**src/rtl/comm_pkg.sv**
```systemverilog
// Shared definitions for the matrix-converter commutation monitor:
// connection codes, phase indices, switch-bit mapping and phase FSM encoding.
package comm_pkg;

    localparam logic [1:0] CONN_NUL = 2'b00;
    localparam logic [1:0] CONN_LAA = 2'b01;
    localparam logic [1:0] CONN_LBB = 2'b10;
    localparam logic [1:0] CONN_LCC = 2'b11;

    localparam int unsigned PHASE_A = 0;
    localparam int unsigned PHASE_B = 1;
    localparam int unsigned PHASE_C = 2;
    localparam int unsigned NUM_PHASES = 3;

    typedef enum logic [1:0] {
        ST_SETTLED = 2'd0,
        ST_TRANSIT = 2'd1,
        ST_FAULT   = 2'd2
    } phase_state_t;

    // Switch s = 3p + i; its forward IGBT is bit 2s, reverse IGBT bit 2s+1.
    function automatic int unsigned fwd_bit(input int unsigned p, input int unsigned i);
        return 2 * (3 * p + i);
    endfunction

    function automatic int unsigned rev_bit(input int unsigned p, input int unsigned i);
        return 2 * (3 * p + i) + 1;
    endfunction

    function automatic logic [7:0] sat_inc(input logic [7:0] v, input logic [7:0] lim);
        return (v >= lim) ? lim : v + 8'd1;
    endfunction

endpackage

```
**src/rtl/comm_phase_mon.sv**
```systemverilog
// One output phase of the commutation monitor: decode, fault filters and FSM.
// Open-circuit detection is built only when COMM_MON_OPEN_DETECT_EN is defined.
module comm_phase_mon
    import comm_pkg::*;
#(
    parameter int unsigned FILT_CYCLES    = 2,
    parameter int unsigned SETTLE_CYCLES  = 4,
    parameter int unsigned TIMEOUT_CYCLES = 64
) (
    input  logic       clk,
    input  logic       rst,
    input  logic [5:0] slice,
    input  logic       current_sign,
    input  logic       cur_valid,
    input  logic       clr_faults,
    output logic       short_flag,
    output logic       open_flag,
    output logic       timeout_flag,
    output logic [1:0] load_state,
    output logic       settled
);

    localparam logic [7:0] FILT_LIM    = 8'(FILT_CYCLES);
    localparam logic [7:0] SETTLE_LIM  = 8'(SETTLE_CYCLES);
    localparam logic [7:0] TIMEOUT_LIM = 8'(TIMEOUT_CYCLES);

    logic [2:0]   fwd, rev;
    logic         short_term, short_hit, short_q, short_n;
    logic [7:0]   short_cnt, short_cnt_n;
    logic         open_hit;
    logic [1:0]   conn;
    logic         conn_legal, changed, stable;
    logic [5:0]   prev_slice;
    phase_state_t state_q, state_n;
    logic [7:0]   settle_cnt, settle_n, settle_inc;
    logic [7:0]   transit_cnt, transit_n, transit_inc;
    logic         timeout_q, timeout_n, settled_q, settled_n;
    logic [1:0]   load_q, load_n;

    // Decode: a legal connection is exactly one switch fully on, or everything off.
    always_comb begin
        fwd        = '0;
        rev        = '0;
        short_term = 1'b0;
        conn       = CONN_NUL;
        conn_legal = (slice == 6'd0);
        for (int i = 0; i < 3; i++) begin
            fwd[i] = slice[fwd_bit(0, i)];
            rev[i] = slice[rev_bit(0, i)];
        end
        for (int i = 0; i < 3; i++) begin
            for (int j = 0; j < 3; j++) begin
                if (i != j) short_term |= fwd[i] & rev[j];
            end
            if (slice == (6'b000011 << (2 * i))) begin
                conn       = 2'(i + 1);
                conn_legal = 1'b1;
            end
        end
    end

    assign changed = (slice != prev_slice);
    assign stable  = !changed && conn_legal;

    always_comb begin
        short_cnt_n = short_term ? sat_inc(short_cnt, FILT_LIM) : 8'd0;
        short_hit   = short_term && (short_cnt_n == FILT_LIM) && !clr_faults;
        short_n     = clr_faults ? 1'b0 : (short_q | short_hit);
        if (clr_faults) short_cnt_n = 8'd0;
    end

`ifdef COMM_MON_OPEN_DETECT_EN
    logic       open_term, open_q, open_n;
    logic [7:0] open_cnt, open_cnt_n;

    // An open is a valid current with no device conducting in its direction.
    assign open_term = cur_valid && (current_sign ? (fwd == 3'b000) : (rev == 3'b000));

    always_comb begin
        open_cnt_n = open_term ? sat_inc(open_cnt, FILT_LIM) : 8'd0;
        open_hit   = open_term && (open_cnt_n == FILT_LIM) && !clr_faults;
        open_n     = clr_faults ? 1'b0 : (open_q | open_hit);
        if (clr_faults) open_cnt_n = 8'd0;
    end

    always_ff @(posedge clk or negedge rst) begin
        if (!rst) begin
            open_cnt <= 8'd0;
            open_q   <= 1'b0;
        end else begin
            open_cnt <= open_cnt_n;
            open_q   <= open_n;
        end
    end

    assign open_flag = open_q;
`else
    logic unused_open_inputs;
    assign unused_open_inputs = current_sign ^ cur_valid;
    assign open_hit  = 1'b0;
    assign open_flag = 1'b0;
`endif

    // Fault entry overrides settling; clr_faults overrides any fault entry.
    always_comb begin
        state_n     = state_q;
        settle_n    = settle_cnt;
        transit_n   = transit_cnt;
        settled_n   = settled_q;
        load_n      = load_q;
        timeout_n   = timeout_q;
        settle_inc  = stable ? sat_inc(settle_cnt, SETTLE_LIM) : 8'd0;
        transit_inc = sat_inc(transit_cnt, TIMEOUT_LIM);
        unique case (state_q)
            ST_SETTLED: begin
                settle_n = settle_inc;
                if (changed) begin
                    state_n   = ST_TRANSIT;
                    settled_n = 1'b0;
                    settle_n  = 8'd0;
                    transit_n = 8'd0;
                end
            end
            ST_TRANSIT: begin
                settle_n  = settle_inc;
                transit_n = transit_inc;
                if ((transit_inc == TIMEOUT_LIM) && !clr_faults) begin
                    state_n   = ST_FAULT;
                    timeout_n = 1'b1;
                    settled_n = 1'b0;
                    settle_n  = 8'd0;
                    transit_n = 8'd0;
                end else if (settle_inc == SETTLE_LIM) begin
                    state_n   = ST_SETTLED;
                    settled_n = 1'b1;
                    load_n    = conn;
                end
            end
            ST_FAULT: begin
                settled_n = 1'b0;
                settle_n  = 8'd0;
                transit_n = 8'd0;
                if (clr_faults) state_n = ST_TRANSIT;
            end
            default: state_n = ST_TRANSIT;
        endcase
        if (clr_faults) begin
            timeout_n = 1'b0;
        end else if (short_hit || open_hit) begin
            state_n   = ST_FAULT;
            settled_n = 1'b0;
            load_n    = load_q;
            settle_n  = 8'd0;
            transit_n = 8'd0;
        end
    end

    always_ff @(posedge clk or negedge rst) begin
        if (!rst) begin
            state_q     <= ST_TRANSIT;
            prev_slice  <= 6'd0;
            settle_cnt  <= 8'd0;
            transit_cnt <= 8'd0;
            short_cnt   <= 8'd0;
            short_q     <= 1'b0;
            timeout_q   <= 1'b0;
            settled_q   <= 1'b0;
            load_q      <= CONN_NUL;
        end else begin
            state_q     <= state_n;
            prev_slice  <= slice;
            settle_cnt  <= settle_n;
            transit_cnt <= transit_n;
            short_cnt   <= short_cnt_n;
            short_q     <= short_n;
            timeout_q   <= timeout_n;
            settled_q   <= settled_n;
            load_q      <= load_n;
        end
    end

    assign short_flag   = short_q;
    assign timeout_flag = timeout_q;
    assign load_state   = load_q;
    assign settled      = settled_q;

endmodule

```
**src/rtl/commutation_monitor.sv**
```systemverilog
// Passive shoot-through / open / timeout checker on the 18-bit gate vector.
// Define COMM_MON_OPEN_DETECT_EN to build the open-circuit detection.
module commutation_monitor
    import comm_pkg::*;
#(
    parameter int unsigned FILT_CYCLES    = 2,
    parameter int unsigned SETTLE_CYCLES  = 4,
    parameter int unsigned TIMEOUT_CYCLES = 64
) (
    input  logic        clk,
    input  logic        rst,
    input  logic [17:0] sout,
    input  logic [2:0]  current_sign,
    input  logic [2:0]  cur_valid,
    input  logic        clr_faults,
    output logic [2:0]  shorts,
    output logic [2:0]  opens,
    output logic [2:0]  timeout,
    output logic [5:0]  load_state,
    output logic [2:0]  settled,
    output logic        fault
);

    for (genvar p = 0; p < NUM_PHASES; p++) begin : g_phase
        comm_phase_mon #(
            .FILT_CYCLES   (FILT_CYCLES),
            .SETTLE_CYCLES (SETTLE_CYCLES),
            .TIMEOUT_CYCLES(TIMEOUT_CYCLES)
        ) u_mon (
            .clk         (clk),
            .rst         (rst),
            .slice       (sout[fwd_bit(p, 0) +: 6]),
            .current_sign(current_sign[p]),
            .cur_valid   (cur_valid[p]),
            .clr_faults  (clr_faults),
            .short_flag  (shorts[p]),
            .open_flag   (opens[p]),
            .timeout_flag(timeout[p]),
            .load_state  (load_state[2*p +: 2]),
            .settled     (settled[p])
        );
    end

`ifdef COMM_MON_OPEN_DETECT_EN
    assign fault = |{shorts, opens, timeout};
`else
    assign fault = |{shorts, timeout};
`endif

endmodule

```
**config.mk**
```make
export PLATFORM = ihp-sg13g2
export DESIGN_NAME = commutation_monitor
export DESIGN_NICKNAME = d
export VERILOG_FILES = /design/src/rtl/comm_pkg.sv /design/src/rtl/comm_phase_mon.sv /design/src/rtl/commutation_monitor.sv
export SDC_FILE = /design/constraint.sdc
export NUM_CORES = 1
export LEC_CHECK = 0
export BUFFER_PORTS_ARGS = -buffer_cell sg13g2_buf_2
export CAP_MARGIN = 25
export CORE_MARGIN = 22
export CORE_UTILIZATION = 50
export CTS_BUF_LIST = sg13g2_buf_4 sg13g2_buf_8
export DETAILED_ROUTE_END_ITERATION = 16
export PLACE_DENSITY = 0.72
export RECOVER_POWER = 50
export REMOVE_ABC_BUFFERS = 1
export SKIP_LAST_GASP = 1
export SLEW_MARGIN = 20
export SYNTH_ARGS = -nofsm -noshare
export SYNTH_HDL_FRONTEND = slang
export SYNTH_SLANG_ARGS = --single-unit
```
**constraint.sdc**
```tcl
create_clock -name clk -period 1.5 [get_ports clk]
set_input_delay 0.075 -clock clk [delete_from_list [all_inputs] [get_ports clk]]
set_output_delay 0.075 -clock clk [all_outputs]
set_load 0.02 [all_outputs]
```
==> flow_metrics.py, run 1 <==
metrics = {
    "die": {
        "floorplan.tapcells": 0,
        "floorplan.io_pins": 46,
        "die_y_um": 173.6,
        "initial_core_util_pct": 50.57,
        "chipWidth_um": 173.6,
        "placeable_core_region_sq_um": 16590,
        "rows": 34,
        "fp.dieArea_sq_um": 30120,
    },
    "placed_design": {
        "globalplace.congestion": 0.5043,
        "numPortBuffers": 36,
        "hpwl_reported_at_the_end_of_detailed_placement_mm": 9.697,
    },
    "yosys": {
        "post_synth_main_area_contributors": "sg13g2_dfrbpq_1 54%, sg13g2_o21ai_1 5.1%, sg13g2_a21oi_1 4.2%",
        "synthMostInstantiatedCell": "sg13g2_dfrbpq_1",
        "avgSynthCellArea_sq_um": 17.20,
        "syn-instance-count": 488,
        "seq_area_frac_synth_pct": 54.29,
        "synthDominantCellAreaShare_pct": 54.29,
        "synth.ff_latch_count": 93,
        "yosys.area.top_type": "sg13g2_dfrbpq_1",
        "synthesis.yosys.warnings": 1,
        "synth.cell_area_sq_um": 8392,
        "postSynth.topFlopCell": "sg13g2_dfrbpq_1",
        "ys_types": 34,
        "synth_commonest_cells": "93 x sg13g2_dfrbpq_1, 47 x sg13g2_o21ai_1, 39 x sg13g2_a21oi_1, 39 x sg13g2_nor2_1, 36 x sg13g2_and2_1",
    },
    "timing": {
        "fmax_ghz": 0.7245,
        "final.min_clock_period_ps": 1380,
        "number_of_max_fanout_violations_in_the_final_report": 1,
        "fin_hold_viols": 0,
        "layout_worst_path_cycle_share_pct": 92.02,
        "fin_hold_ws_ps": 32.62,
        "setup_violations": 0,
        "rsz0062_at_grt": "false",
        "maxSlewHeadroom_pct": 91.20,
        "final_total_negative_setup_slack_ps": 0,
        "clock_skew_ps": 2.569,
        "finalMaxSlewViolations": 0,
        "worstMarginPinSlew_ps": 220.6,
    },
    "min_path": {
        "hold_path_endpoint": "g_phase[0].u_mon.short_cnt[0]",
        "timing.hold.worst.class": "in2reg",
        "worst_hold_startpoint": "clr_faults",
        "hold-path-cell-count": 4,
    },
    "worst_setup_path": {
        "critical_path_peak_fanout": 8,
        "crit-reg2reg-launch": "g_phase[2].u_mon.prev_slice[1]",
        "worst_r2r_path_depth": 7,
        "timing.critical_path.mode_cell": "sg13g2_buf_1",
        "timing.critical_path.cells": "dlygate4sd3_1 > buf_1 > xnor2_1 > nand4_1 > nor3_2 > a21o_1 > buf_1 > o21ai_1 > a21oi_1",
        "crit_path_start_kind": "primary input",
        "cp.arrival_ps": 1580,
        "setup.worst_path.end_class": "register",
        "critical_path.slowest_cell": "sg13g2_dlygate4sd3_1",
        "critPathBufInv": 3,
        "timing.rr.end": "g_phase[2].u_mon.transit_cnt[1]",
        "critical_path_class": "in2reg",
        "slowest_delay_ps": 350,
        "cp_data_required_time_ps": 1700,
        "path_delay_family": "buffers and inverters",
        "rrSetupSlack_ps": 230,
    },
    "final_layout": {
        "number_of_fill_cells_in_the_layout": 894,
        "fin_nets": 576,
        "area_delta_synth_final_pct": 8.887,
        "antennaDiodeCount": 0,
        "fraction_of_final_layout_cells_sized_beyond_drive_strength_1_pct": 5.818,
    },
    "global_routing": {
        "grt_overflow": 0,
        "grt_usage_pct": 5.957,
        "grt_antenna_before_repair": 0,
        "via_count_of_the_first_global_routing_pass": 3532,
        "grt_first_pass_wirelength_mm": 21.05,
        "pin_count_of_the_biggest_net_entering_global_routing": 17,
    },
    "status": {
        "violations": "max-fanout violations",
        "status": "finished with violations",
    },
    "clock_network": {
        "htree_num_levels": 4,
        "ctsResizeCount": 0,
        "tritoncts": "built",
        "cts_hold_buffers": 19,
        "postCtsSetupBuffers": 0,
        "clock_sinks": 93,
        "cts_root_buffer": "sg13g2_buf_4",
        "cts-buffers-inserted": 17,
        "clkSlewWorstSetupHoldPaths_ps": 30,
        "max-clock-path-buffers": 2,
        "clock_latency_ps": 340,
    },
    "power": {
        "pwr_per_cell_area_nw_per_um2": 640.0,
        "power_leakage_uw": 0.5176,
        "vdd.ir_drop.worst_uv": 5302,
    },
    "detailed_routing": {
        "detail_route.vias_per_cell": 6.267,
        "drtPass1Iterations": 4,
        "wire_per_inst_um": 23.51,
        "detailroute.via_count": 3447,
        "route.detailed.drc": 0,
        "initialDrtViolationCount": 150,
        "drt-total-wl_mm": 12.93,
        "antenna_violating_nets_post_route": 0,
    },
    "run": {
        "drv_cap": 0,
    },
}
-- placed cells by master, fill, tap and decap left out, drive strengths merged --
master        n
a21oi        39
mux2          7
nand3b        5
dlygate4sd3  19
nor3         11
or3           1
and4          2
or4           3
and2         36
nand3        18
or2          10
nand2b        7
nand2        32
nor4          3
dfrbpq       93
nor2         41
xor2          6
a22oi        11
buf          81
a21o          8
nand4        11
tielo         3
inv          19
nor2b        13
o21ai        47
and3          9
xnor2        15
-- registers in the layout, summed over array words and instances (netlist names) --
register,flops
g_phase.u_mon.settle_cnt,24
g_phase.u_mon.load_state,6
g_phase.u_mon.state_q,6
g_phase.u_mon.short_cnt,6
g_phase.u_mon.timeout_flag,3
g_phase.u_mon.prev_slice,18
g_phase.u_mon.settled,3
g_phase.u_mon.transit_cnt,24
g_phase.u_mon.short_flag,3
-- worst reg2reg max path, stage by stage (launching register included) --
cell and delay [ps]:
sg13g2_dfrbpq_1 190, sg13g2_xnor2_1 90, sg13g2_nand4_1 160, sg13g2_nor3_2 170
sg13g2_a21o_1 170, sg13g2_buf_1 180, sg13g2_o21ai_1 110, sg13g2_a21oi_1 90
-- worst max path at each step --
stage | start | cells past startpoint | endpoint
after detailed placement | sout[5] | 8 | g_phase[0].u_mon.transit_cnt[4]
after floorplan | g_phase[0].u_mon.transit_cnt[0] | 6 | g_phase[0].u_mon.load_state[0]
after global routing | sout[16] | 9 | g_phase[2].u_mon.transit_cnt[1]
after CTS | sout[15] | 9 | g_phase[2].u_mon.transit_cnt[3]
final | sout[4] | 9 | g_phase[0].u_mon.transit_cnt[4]
after global placement | sout[4] | 8 | g_phase[0].u_mon.short_flag
-- stage by stage --
step                util [%]  cell area (sq um)  setup slack (ps)  total power, uW  cells
global route           55.06               9137             34.12             6060    550
floorplan                  -               7940             436.6             4220    447
detailed placement     51.07               8475             209.5             4464    511
CTS                    55.40               9194             182.8             5884    550
finish                 55.06               9137             119.7             5848    550
global placement       51.07               8475             264.6             4430    511
-- layer usage --
metal	vias to the layer above	track usage, %	routed length [um]
Metal1	1840	-	-
Metal4	0	0.1047	202
Metal3	45	8.702	5330
Metal5	-	0	0
Metal2	1562	15.91	7395
-- cells by family after synthesis --
kind of cell	synth area share (%)
other	0.08649
DFF	54.29
AOI/OAI and AO/OA	11.93
buffers and inverters	6.595
muxes	1.514
and+or+nand+nor	21.95
xor gates and xnor gates	3.633
-- power breakdown --
part | internal [uW] | switching [uW]
Sequential | 3610 | 141
Combinational | 292 | 413
Clock | 810 | 582
-- layout make-up --
class	count	area (sq um)	area share, %
Clock inverter	3	16.33	0.1787
Timing Repair Buffer	83	789.3	8.638
Multi-Input combinational cell	335	3275	35.84
Sequential cell	93	4556	49.86
Inverter	16	87.09	0.9531
Clock buffer	17	391.9	4.289
Tie cell	3	21.77	0.2383
Power figures use the tool's default switching activity.
==> run 2, diff against run 1 <==
--- a/config.mk
+++ b/config.mk
@@ -11,6 +11,7 @@
 export CORE_UTILIZATION = 50
 export CTS_BUF_LIST = sg13g2_buf_4 sg13g2_buf_8
 export DETAILED_ROUTE_END_ITERATION = 16
+export GPL_ROUTABILITY_DRIVEN = 0
 export PLACE_DENSITY = 0.72
 export RECOVER_POWER = 50
 export REMOVE_ABC_BUFFERS = 1
==> constraint.sdc (replaced) <==
create_clock -name clk -period 1.5 [get_ports clk]
set_input_delay 0.075 -clock clk [delete_from_list [all_inputs] [get_ports clk]]
set_output_delay 0.075 -clock clk [all_outputs]
set_load 0.005 [all_outputs]
==> run 2 against run 1 <==
Global-route usage stayed put. Sequential share of layout area barely moved. Largest power group unchanged. Worst setup slack worse by 3.1 ps. Non-clock buffer count stayed put. Clock-buffer cell count did not move. Register-to-register slack about the same. Worst hold slack gained 4.2 ps. The flow still finishes with violations (max-fanout violations). Sequential power hardly changed. Cell count unchanged. First-iteration DRC count decreased by 3.3%. Highest routed layer unchanged.
==> flow_metrics.py, run 2 (synthesized netlist as in run 1, its figures left out) <==
metrics = {
    "timing": {
        "final.min_clock_period_ps": 1383,
        "fmax_ghz": 0.7229,
        "fin_hold_viols": 0,
        "rsz0062_at_grt": "false",
        "worstMarginPinSlew_ps": 220.4,
        "maxSlewHeadroom_pct": 91.21,
        "fin_hold_ws_ps": 36.79,
        "finalMaxSlewViolations": 0,
        "finalWorstSetupSlack_ps": 116.6,
        "setup_violations": 0,
        "layout_worst_path_cycle_share_pct": 92.23,
        "final_total_negative_setup_slack_ps": 0,
        "clock_skew_ps": 2.187,
        "number_of_max_fanout_violations_in_the_final_report": 1,
    },
    "final_layout": {
        "fraction_of_final_layout_cells_sized_beyond_drive_strength_1_pct": 5.455,
        "fin_nets": 576,
        "final-seq-area_sq_um": 4556,
        "leading_cell_type_in_the_layout_fill_and_taps_excluded": "sg13g2_dfrbpq_1",
        "multiInputGateArea_sq_um": 3275,
        "fin_util_pct": 55.04,
        "commonest_cells_after_routing_fill_and_taps_aside": "93 x sg13g2_dfrbpq_1, 58 x sg13g2_buf_1, 47 x sg13g2_o21ai_1",
        "largest_registers": "g_phase.u_mon.settle_cnt x24, g_phase.u_mon.transit_cnt x24, g_phase.u_mon.prev_slice x18",
        "number_of_fill_cells_in_the_layout": 896,
        "antennaDiodeCount": 0,
        "area_delta_synth_final_pct": 8.843,
    },
    "detailed_routing": {
        "route.detailed.drc": 0,
        "antenna_violating_nets_post_route": 0,
        "detail_route.vias_per_cell": 6.271,
        "detailroute.via_count": 3449,
        "drt-total-wl_mm": 12.92,
        "initialDrtViolationCount": 145,
        "wire_per_inst_um": 23.49,
        "drtPass1Iterations": 4,
    },
    "placed_design": {
        "worst_setup_timing_slack_at_the_placement_stage_ps": 209.5,
        "numPortBuffers": 36,
        "hpwl_reported_at_the_end_of_detailed_placement_mm": 9.697,
    },
    "clock_network": {
        "cts_root_buffer": "sg13g2_buf_4",
        "max-clock-path-buffers": 2,
        "clkSlewWorstSetupHoldPaths_ps": 30,
        "tritoncts": "built",
        "clock_sinks": 93,
        "clock_latency_ps": 330,
        "postCtsSetupBuffers": 0,
        "htree_num_levels": 4,
        "cts-buffers-inserted": 17,
        "cts_hold_buffers": 19,
        "ctsResizeCount": 0,
    },
    "worst_setup_path": {
        "critical_path_peak_fanout": 8,
        "critPathBufInv": 3,
        "critical_path_class": "in2reg",
        "cp_data_required_time_ps": 1700,
        "timing.critical_path.cells": "dlygate4sd3_1 > buf_1 > xnor2_1 > nand4_1 > nor3_2 > a21o_1 > buf_1 > o21ai_1 > a21oi_1",
        "critical_path.slowest_cell": "sg13g2_dlygate4sd3_1",
        "timing.rr.end": "g_phase[0].u_mon.transit_cnt[4]",
        "crit_path_start_kind": "primary input",
        "worstSetupEndpoint": "g_phase[0].u_mon.transit_cnt[4]",
        "rrSetupSlack_ps": 230,
        "critical_path.startpoint": "sout[4]",
        "path_delay_family": "buffers and inverters",
        "timing.critical_path.mode_cell": "sg13g2_buf_1",
        "worst_r2r_path_depth": 7,
        "crit-reg2reg-launch": "g_phase[0].u_mon.prev_slice[2]",
        "cp.arrival_ps": 1580,
        "setup.worst_path.end_class": "register",
        "slowest_delay_ps": 350,
        "cp_num_cells": 9,
    },
    "die": {
        "floorplan.io_pins": 46,
        "placeable_core_region_sq_um": 16590,
        "rows": 34,
        "fp.dieArea_sq_um": 30120,
        "chipWidth_um": 173.6,
        "die_y_um": 173.6,
        "floorplan.tapcells": 0,
        "initial_core_util_pct": 50.57,
    },
    "status": {
        "status": "finished with violations",
        "violations": "max-fanout violations",
    },
    "power": {
        "design_power_total_uw": 5836,
        "intPower_uw": 4711,
        "seq_power_share_pct": 64.3,
        "pwr-share-comb_pct": 11.9,
        "netSwitchingFraction_pct": 19.27,
        "vdd.ir_drop.worst_uv": 5302,
        "power_leakage_uw": 0.5174,
        "power.clock.fraction_pct": 23.8,
        "p_switching_uw": 1125,
        "pwr_per_cell_area_nw_per_um2": 639.0,
    },
    "global_routing": {
        "grt_antenna_before_repair": 0,
        "grt_overflow": 0,
        "via_count_of_the_first_global_routing_pass": 3532,
        "grt_usage_pct": 5.957,
        "pin_count_of_the_biggest_net_entering_global_routing": 17,
        "grt_first_pass_wirelength_mm": 21.05,
    },
    "min_path": {
        "timing.hold.worst.class": "in2reg",
    },
    "run": {
        "drv_cap": 0,
    },
}
-- run 2: stage by stage --
stage | instances | instance area (sq um)
after floorplan | 447 | 7940
after global placement | 511 | 8475
after detailed placement | 511 | 8475
after CTS | 550 | 9194
after global routing | 550 | 9134
final | 550 | 9134
-- run 2: power groups by stage --
stage	clock [uW]	sequential, uW	combinational (uW)
after floorplan	0	3750	458
after global placement	0	3770	645
after detailed placement	0	3780	669
after CTS	1420	3750	700
after global routing	1510	3770	777
final	1390	3750	694
-- run 2: worst min-delay path by stage --
stage               cells past startpoint  startpoint  slack [ps]                              to
finish                                  4  clr_faults          40   g_phase[0].u_mon.short_cnt[0]
global route                            4  clr_faults          40   g_phase[2].u_mon.short_cnt[0]
CTS                                     4  clr_faults          30   g_phase[2].u_mon.short_cnt[0]
detailed placement                      1     sout[8]         210  g_phase[1].u_mon.prev_slice[2]
global placement                        1    sout[12]         200  g_phase[2].u_mon.prev_slice[0]
floorplan                               0     sout[0]         110  g_phase[0].u_mon.prev_slice[0]
-- run 2: layer usage --
metal | global-route usage [%] | routed length (um)
Metal3 | 8.702 | 5374
Metal5 | 0 | 0
Metal4 | 0.1047 | 190
Metal2 | 15.91 | 7352
-- run 2: worst register-to-register path: cells and delay by family (launching register included) --
family / cells / stage delay, ps
AO/OA/AOI/OAI: 3 / 380
XOR/XNOR: 1 / 80
buffers and inverters: 1 / 170
flip-flops: 1 / 180
AND/OR/NAND/NOR: 2 / 320
-- run 2: cell type report --
cell class,instances,share of cell area (%)
flip-flops and latches,93,49.88
multi-input cells,335,35.86
repair buffers,83,8.602
clock buffers,17,4.291
inverters,16,0.9535
tie cells,3,0.2384
clock inverters,3,0.1788
==> run 3, diff against run 2 <==
--- a/config.mk
+++ b/config.mk
@@ -7,11 +7,10 @@
 export LEC_CHECK = 0
 export BUFFER_PORTS_ARGS = -buffer_cell sg13g2_buf_2
 export CAP_MARGIN = 25
-export CORE_MARGIN = 22
+export CORE_MARGIN = 20
 export CORE_UTILIZATION = 50
 export CTS_BUF_LIST = sg13g2_buf_4 sg13g2_buf_8
 export DETAILED_ROUTE_END_ITERATION = 16
-export GPL_ROUTABILITY_DRIVEN = 0
 export PLACE_DENSITY = 0.72
 export RECOVER_POWER = 50
 export REMOVE_ABC_BUFFERS = 1
==> run 3 against run 2 <==
The flow still finishes with violations (max-fanout violations). Sequential power about the same. Power is 0.30% higher. Wire length increased by 1.4%. Via count increased by 1.6%. Critical path depth is the same. Critical endpoint is now g_phase[0].u_mon.transit_cnt[2].
==> flow_metrics.py, run 3 (synthesized netlist as in run 1, its figures left out) <==
metrics = {
    "status": {
        "status": "finished with violations",
        "violations": "max-fanout violations",
    },
    "worst_setup_path": {
        "cp_data_required_time_ps": 1700,
        "cp.arrival_ps": 1550,
        "critical_path_class": "in2reg",
        "setup.worst_path.end_class": "register",
        "critical_path_peak_fanout": 8,
        "crit_path_start_kind": "primary input",
    },
    "detailed_routing": {
        "detail_route.vias_per_cell": 6.358,
        "wl_metal3_mm": 5.577,
        "drt-total-wl_mm": 13.09,
        "wire_per_inst_um": 23.76,
        "route.detailed.drc": 0,
        "wl_metal2_mm": 7.086,
        "initialDrtViolationCount": 174,
        "antenna_violating_nets_post_route": 0,
        "detailroute.via_count": 3503,
        "wl_metal4_um": 430,
        "dr.max_layer_used": "Metal4",
        "drtPass1Iterations": 4,
    },
    "die": {
        "placeable_core_region_sq_um": 16110,
        "rows": 33,
        "floorplan.tapcells": 0,
        "fp.dieArea_sq_um": 28750,
        "initial_core_util_pct": 52.10,
        "chipWidth_um": 169.6,
        "floorplan.io_pins": 46,
        "die_y_um": 169.6,
    },
    "final_layout": {
        "fin_util_pct": 56.78,
        "antennaDiodeCount": 0,
        "area_delta_synth_final_pct": 8.973,
        "commonest_cells_after_routing_fill_and_taps_aside": "93 x sg13g2_dfrbpq_1, 61 x sg13g2_buf_1, 47 x sg13g2_o21ai_1",
        "fraction_of_final_layout_cells_sized_beyond_drive_strength_1_pct": 4.900,
        "leading_cell_type_in_the_layout_fill_and_taps_excluded": "sg13g2_dfrbpq_1",
        "largest_registers": "g_phase.u_mon.settle_cnt x24, g_phase.u_mon.transit_cnt x24, g_phase.u_mon.prev_slice x18",
        "design_area_sq_um": 9145,
        "number_of_fill_cells_in_the_layout": 857,
        "fin_nets": 577,
    },
    "clock_network": {
        "cts_root_buffer": "sg13g2_buf_4",
        "postCtsSetupBuffers": 0,
        "ctsResizeCount": 0,
        "max-clock-path-buffers": 2,
        "cts_hold_buffers": 20,
        "clkSlewWorstSetupHoldPaths_ps": 40,
        "htree_num_levels": 4,
        "cts-buffers-inserted": 17,
        "clock_latency_ps": 330,
        "tritoncts": "built",
        "clock_sinks": 93,
    },
    "timing": {
        "fin_hold_ws_ps": 252.1,
        "final.min_clock_period_ps": 1349,
        "worstMarginPinSlew_ps": 256.2,
        "setup_violations": 0,
        "clock_skew_ps": 4.959,
        "number_of_max_fanout_violations_in_the_final_report": 1,
        "fmax_ghz": 0.7411,
        "finalMaxSlewViolations": 0,
        "fin_hold_viols": 0,
        "maxSlewHeadroom_pct": 89.78,
        "final_total_negative_setup_slack_ps": 0,
        "layout_worst_path_cycle_share_pct": 89.96,
        "rsz0062_at_grt": "false",
    },
    "power": {
        "power_leakage_uw": 0.4863,
        "pwr-share-comb_pct": 12.0,
        "vdd.ir_drop.worst_uv": 7454,
        "pwr_per_cell_area_nw_per_um2": 640.1,
        "intPower_uw": 4711,
        "power.clock.fraction_pct": 23.9,
        "design_power_total_uw": 5854,
        "seq_power_share_pct": 64.1,
        "netSwitchingFraction_pct": 19.52,
        "p_switching_uw": 1142,
    },
    "global_routing": {
        "grt_first_pass_wirelength_mm": 21.30,
        "pin_count_of_the_biggest_net_entering_global_routing": 17,
        "grt_usage_pct": 6.426,
        "grt_antenna_before_repair": 0,
        "via_count_of_the_first_global_routing_pass": 3532,
        "grt_overflow": 0,
    },
    "placed_design": {
        "placed_area_sq_um": 8471,
        "hpwl_reported_at_the_end_of_detailed_placement_mm": 9.767,
        "numPortBuffers": 36,
        "globalplace.congestion": 0.5095,
    },
    "min_path": {
        "timing.hold.worst.class": "reg2reg",
    },
    "run": {
        "drv_cap": 0,
    },
}
run 3: cell types whose count changed in the layout (fill, tap and decap cells not counted), sizes merged:
cell         before  now
dlygate4sd3      19   20
run 3: worst paths after layout:
| path | start | end | slack [ps] | cells past startpoint |
|---|---|---|---|---|
| worst min-delay path | g_phase[0].u_mon.short_cnt[1] | g_phase[0].u_mon.short_cnt[0] | 250 | 1 |
| worst min register to register | g_phase[0].u_mon.short_cnt[1] | g_phase[0].u_mon.short_cnt[0] | 250 | 1 |
| worst max register to register | g_phase[2].u_mon.prev_slice[1] | g_phase[2].u_mon.transit_cnt[3] | 230 | 7 |
| min in group asynchronous | rst | g_phase[2].u_mon.transit_cnt[5] | 340 | 2 |
| max in group asynchronous | rst | g_phase[0].u_mon.timeout_flag | 630 | 4 |
| worst max-delay path | sout[5] | g_phase[0].u_mon.transit_cnt[2] | 150 | 9 |
run 3: per-stage QoR:
step / cells / worst slack [ps]
after global placement: 511 / 271.0
after global routing: 551 / 63.64
after detailed placement: 511 / 229.4
final: 551 / 150.6
after CTS: 551 / 219.0
after floorplan: 447 / 436.9
run 3: power by group through the flow:
| stage | sequential, uW | clock [uW] | combinational, uW |
|---|---|---|---|
| floorplan | 3750 | 0 | 458 |
| detailed placement | 3780 | 0 | 672 |
| global placement | 3770 | 0 | 648 |
| CTS | 3750 | 1430 | 708 |
| global route | 3770 | 1510 | 785 |
| finish | 3750 | 1400 | 702 |
run 3: worst max-delay path: stages:
cell,delay [ps]
sg13g2_dlygate4sd3_1,350
sg13g2_buf_1,180
sg13g2_xnor2_1,140
sg13g2_nand4_1,130
sg13g2_nor3_2,160
sg13g2_a21o_1,160
sg13g2_buf_1,180
sg13g2_o21ai_1,100
sg13g2_a21oi_1,90
run 3: area by class of cell:
cell class / instances / area [sq um] / area share [%]
Multi-Input combinational cell: 335 / 3275 / 35.81
Clock inverter: 3 / 16.33 / 0.1786
Timing Repair Buffer: 84 / 796.5 / 8.710
Inverter: 16 / 87.09 / 0.9524
Sequential cell: 93 / 4556 / 49.82
Clock buffer: 17 / 391.9 / 4.286
Tie cell: 3 / 21.77 / 0.2381
run 3: metal layers:
layer | vias up | global-route usage (%)
Metal5 | - | 0
Metal4 | 0 | 0
Metal3 | 84 | 9.770
Metal2 | 1581 | 16.78
Metal1 | 1838 | -
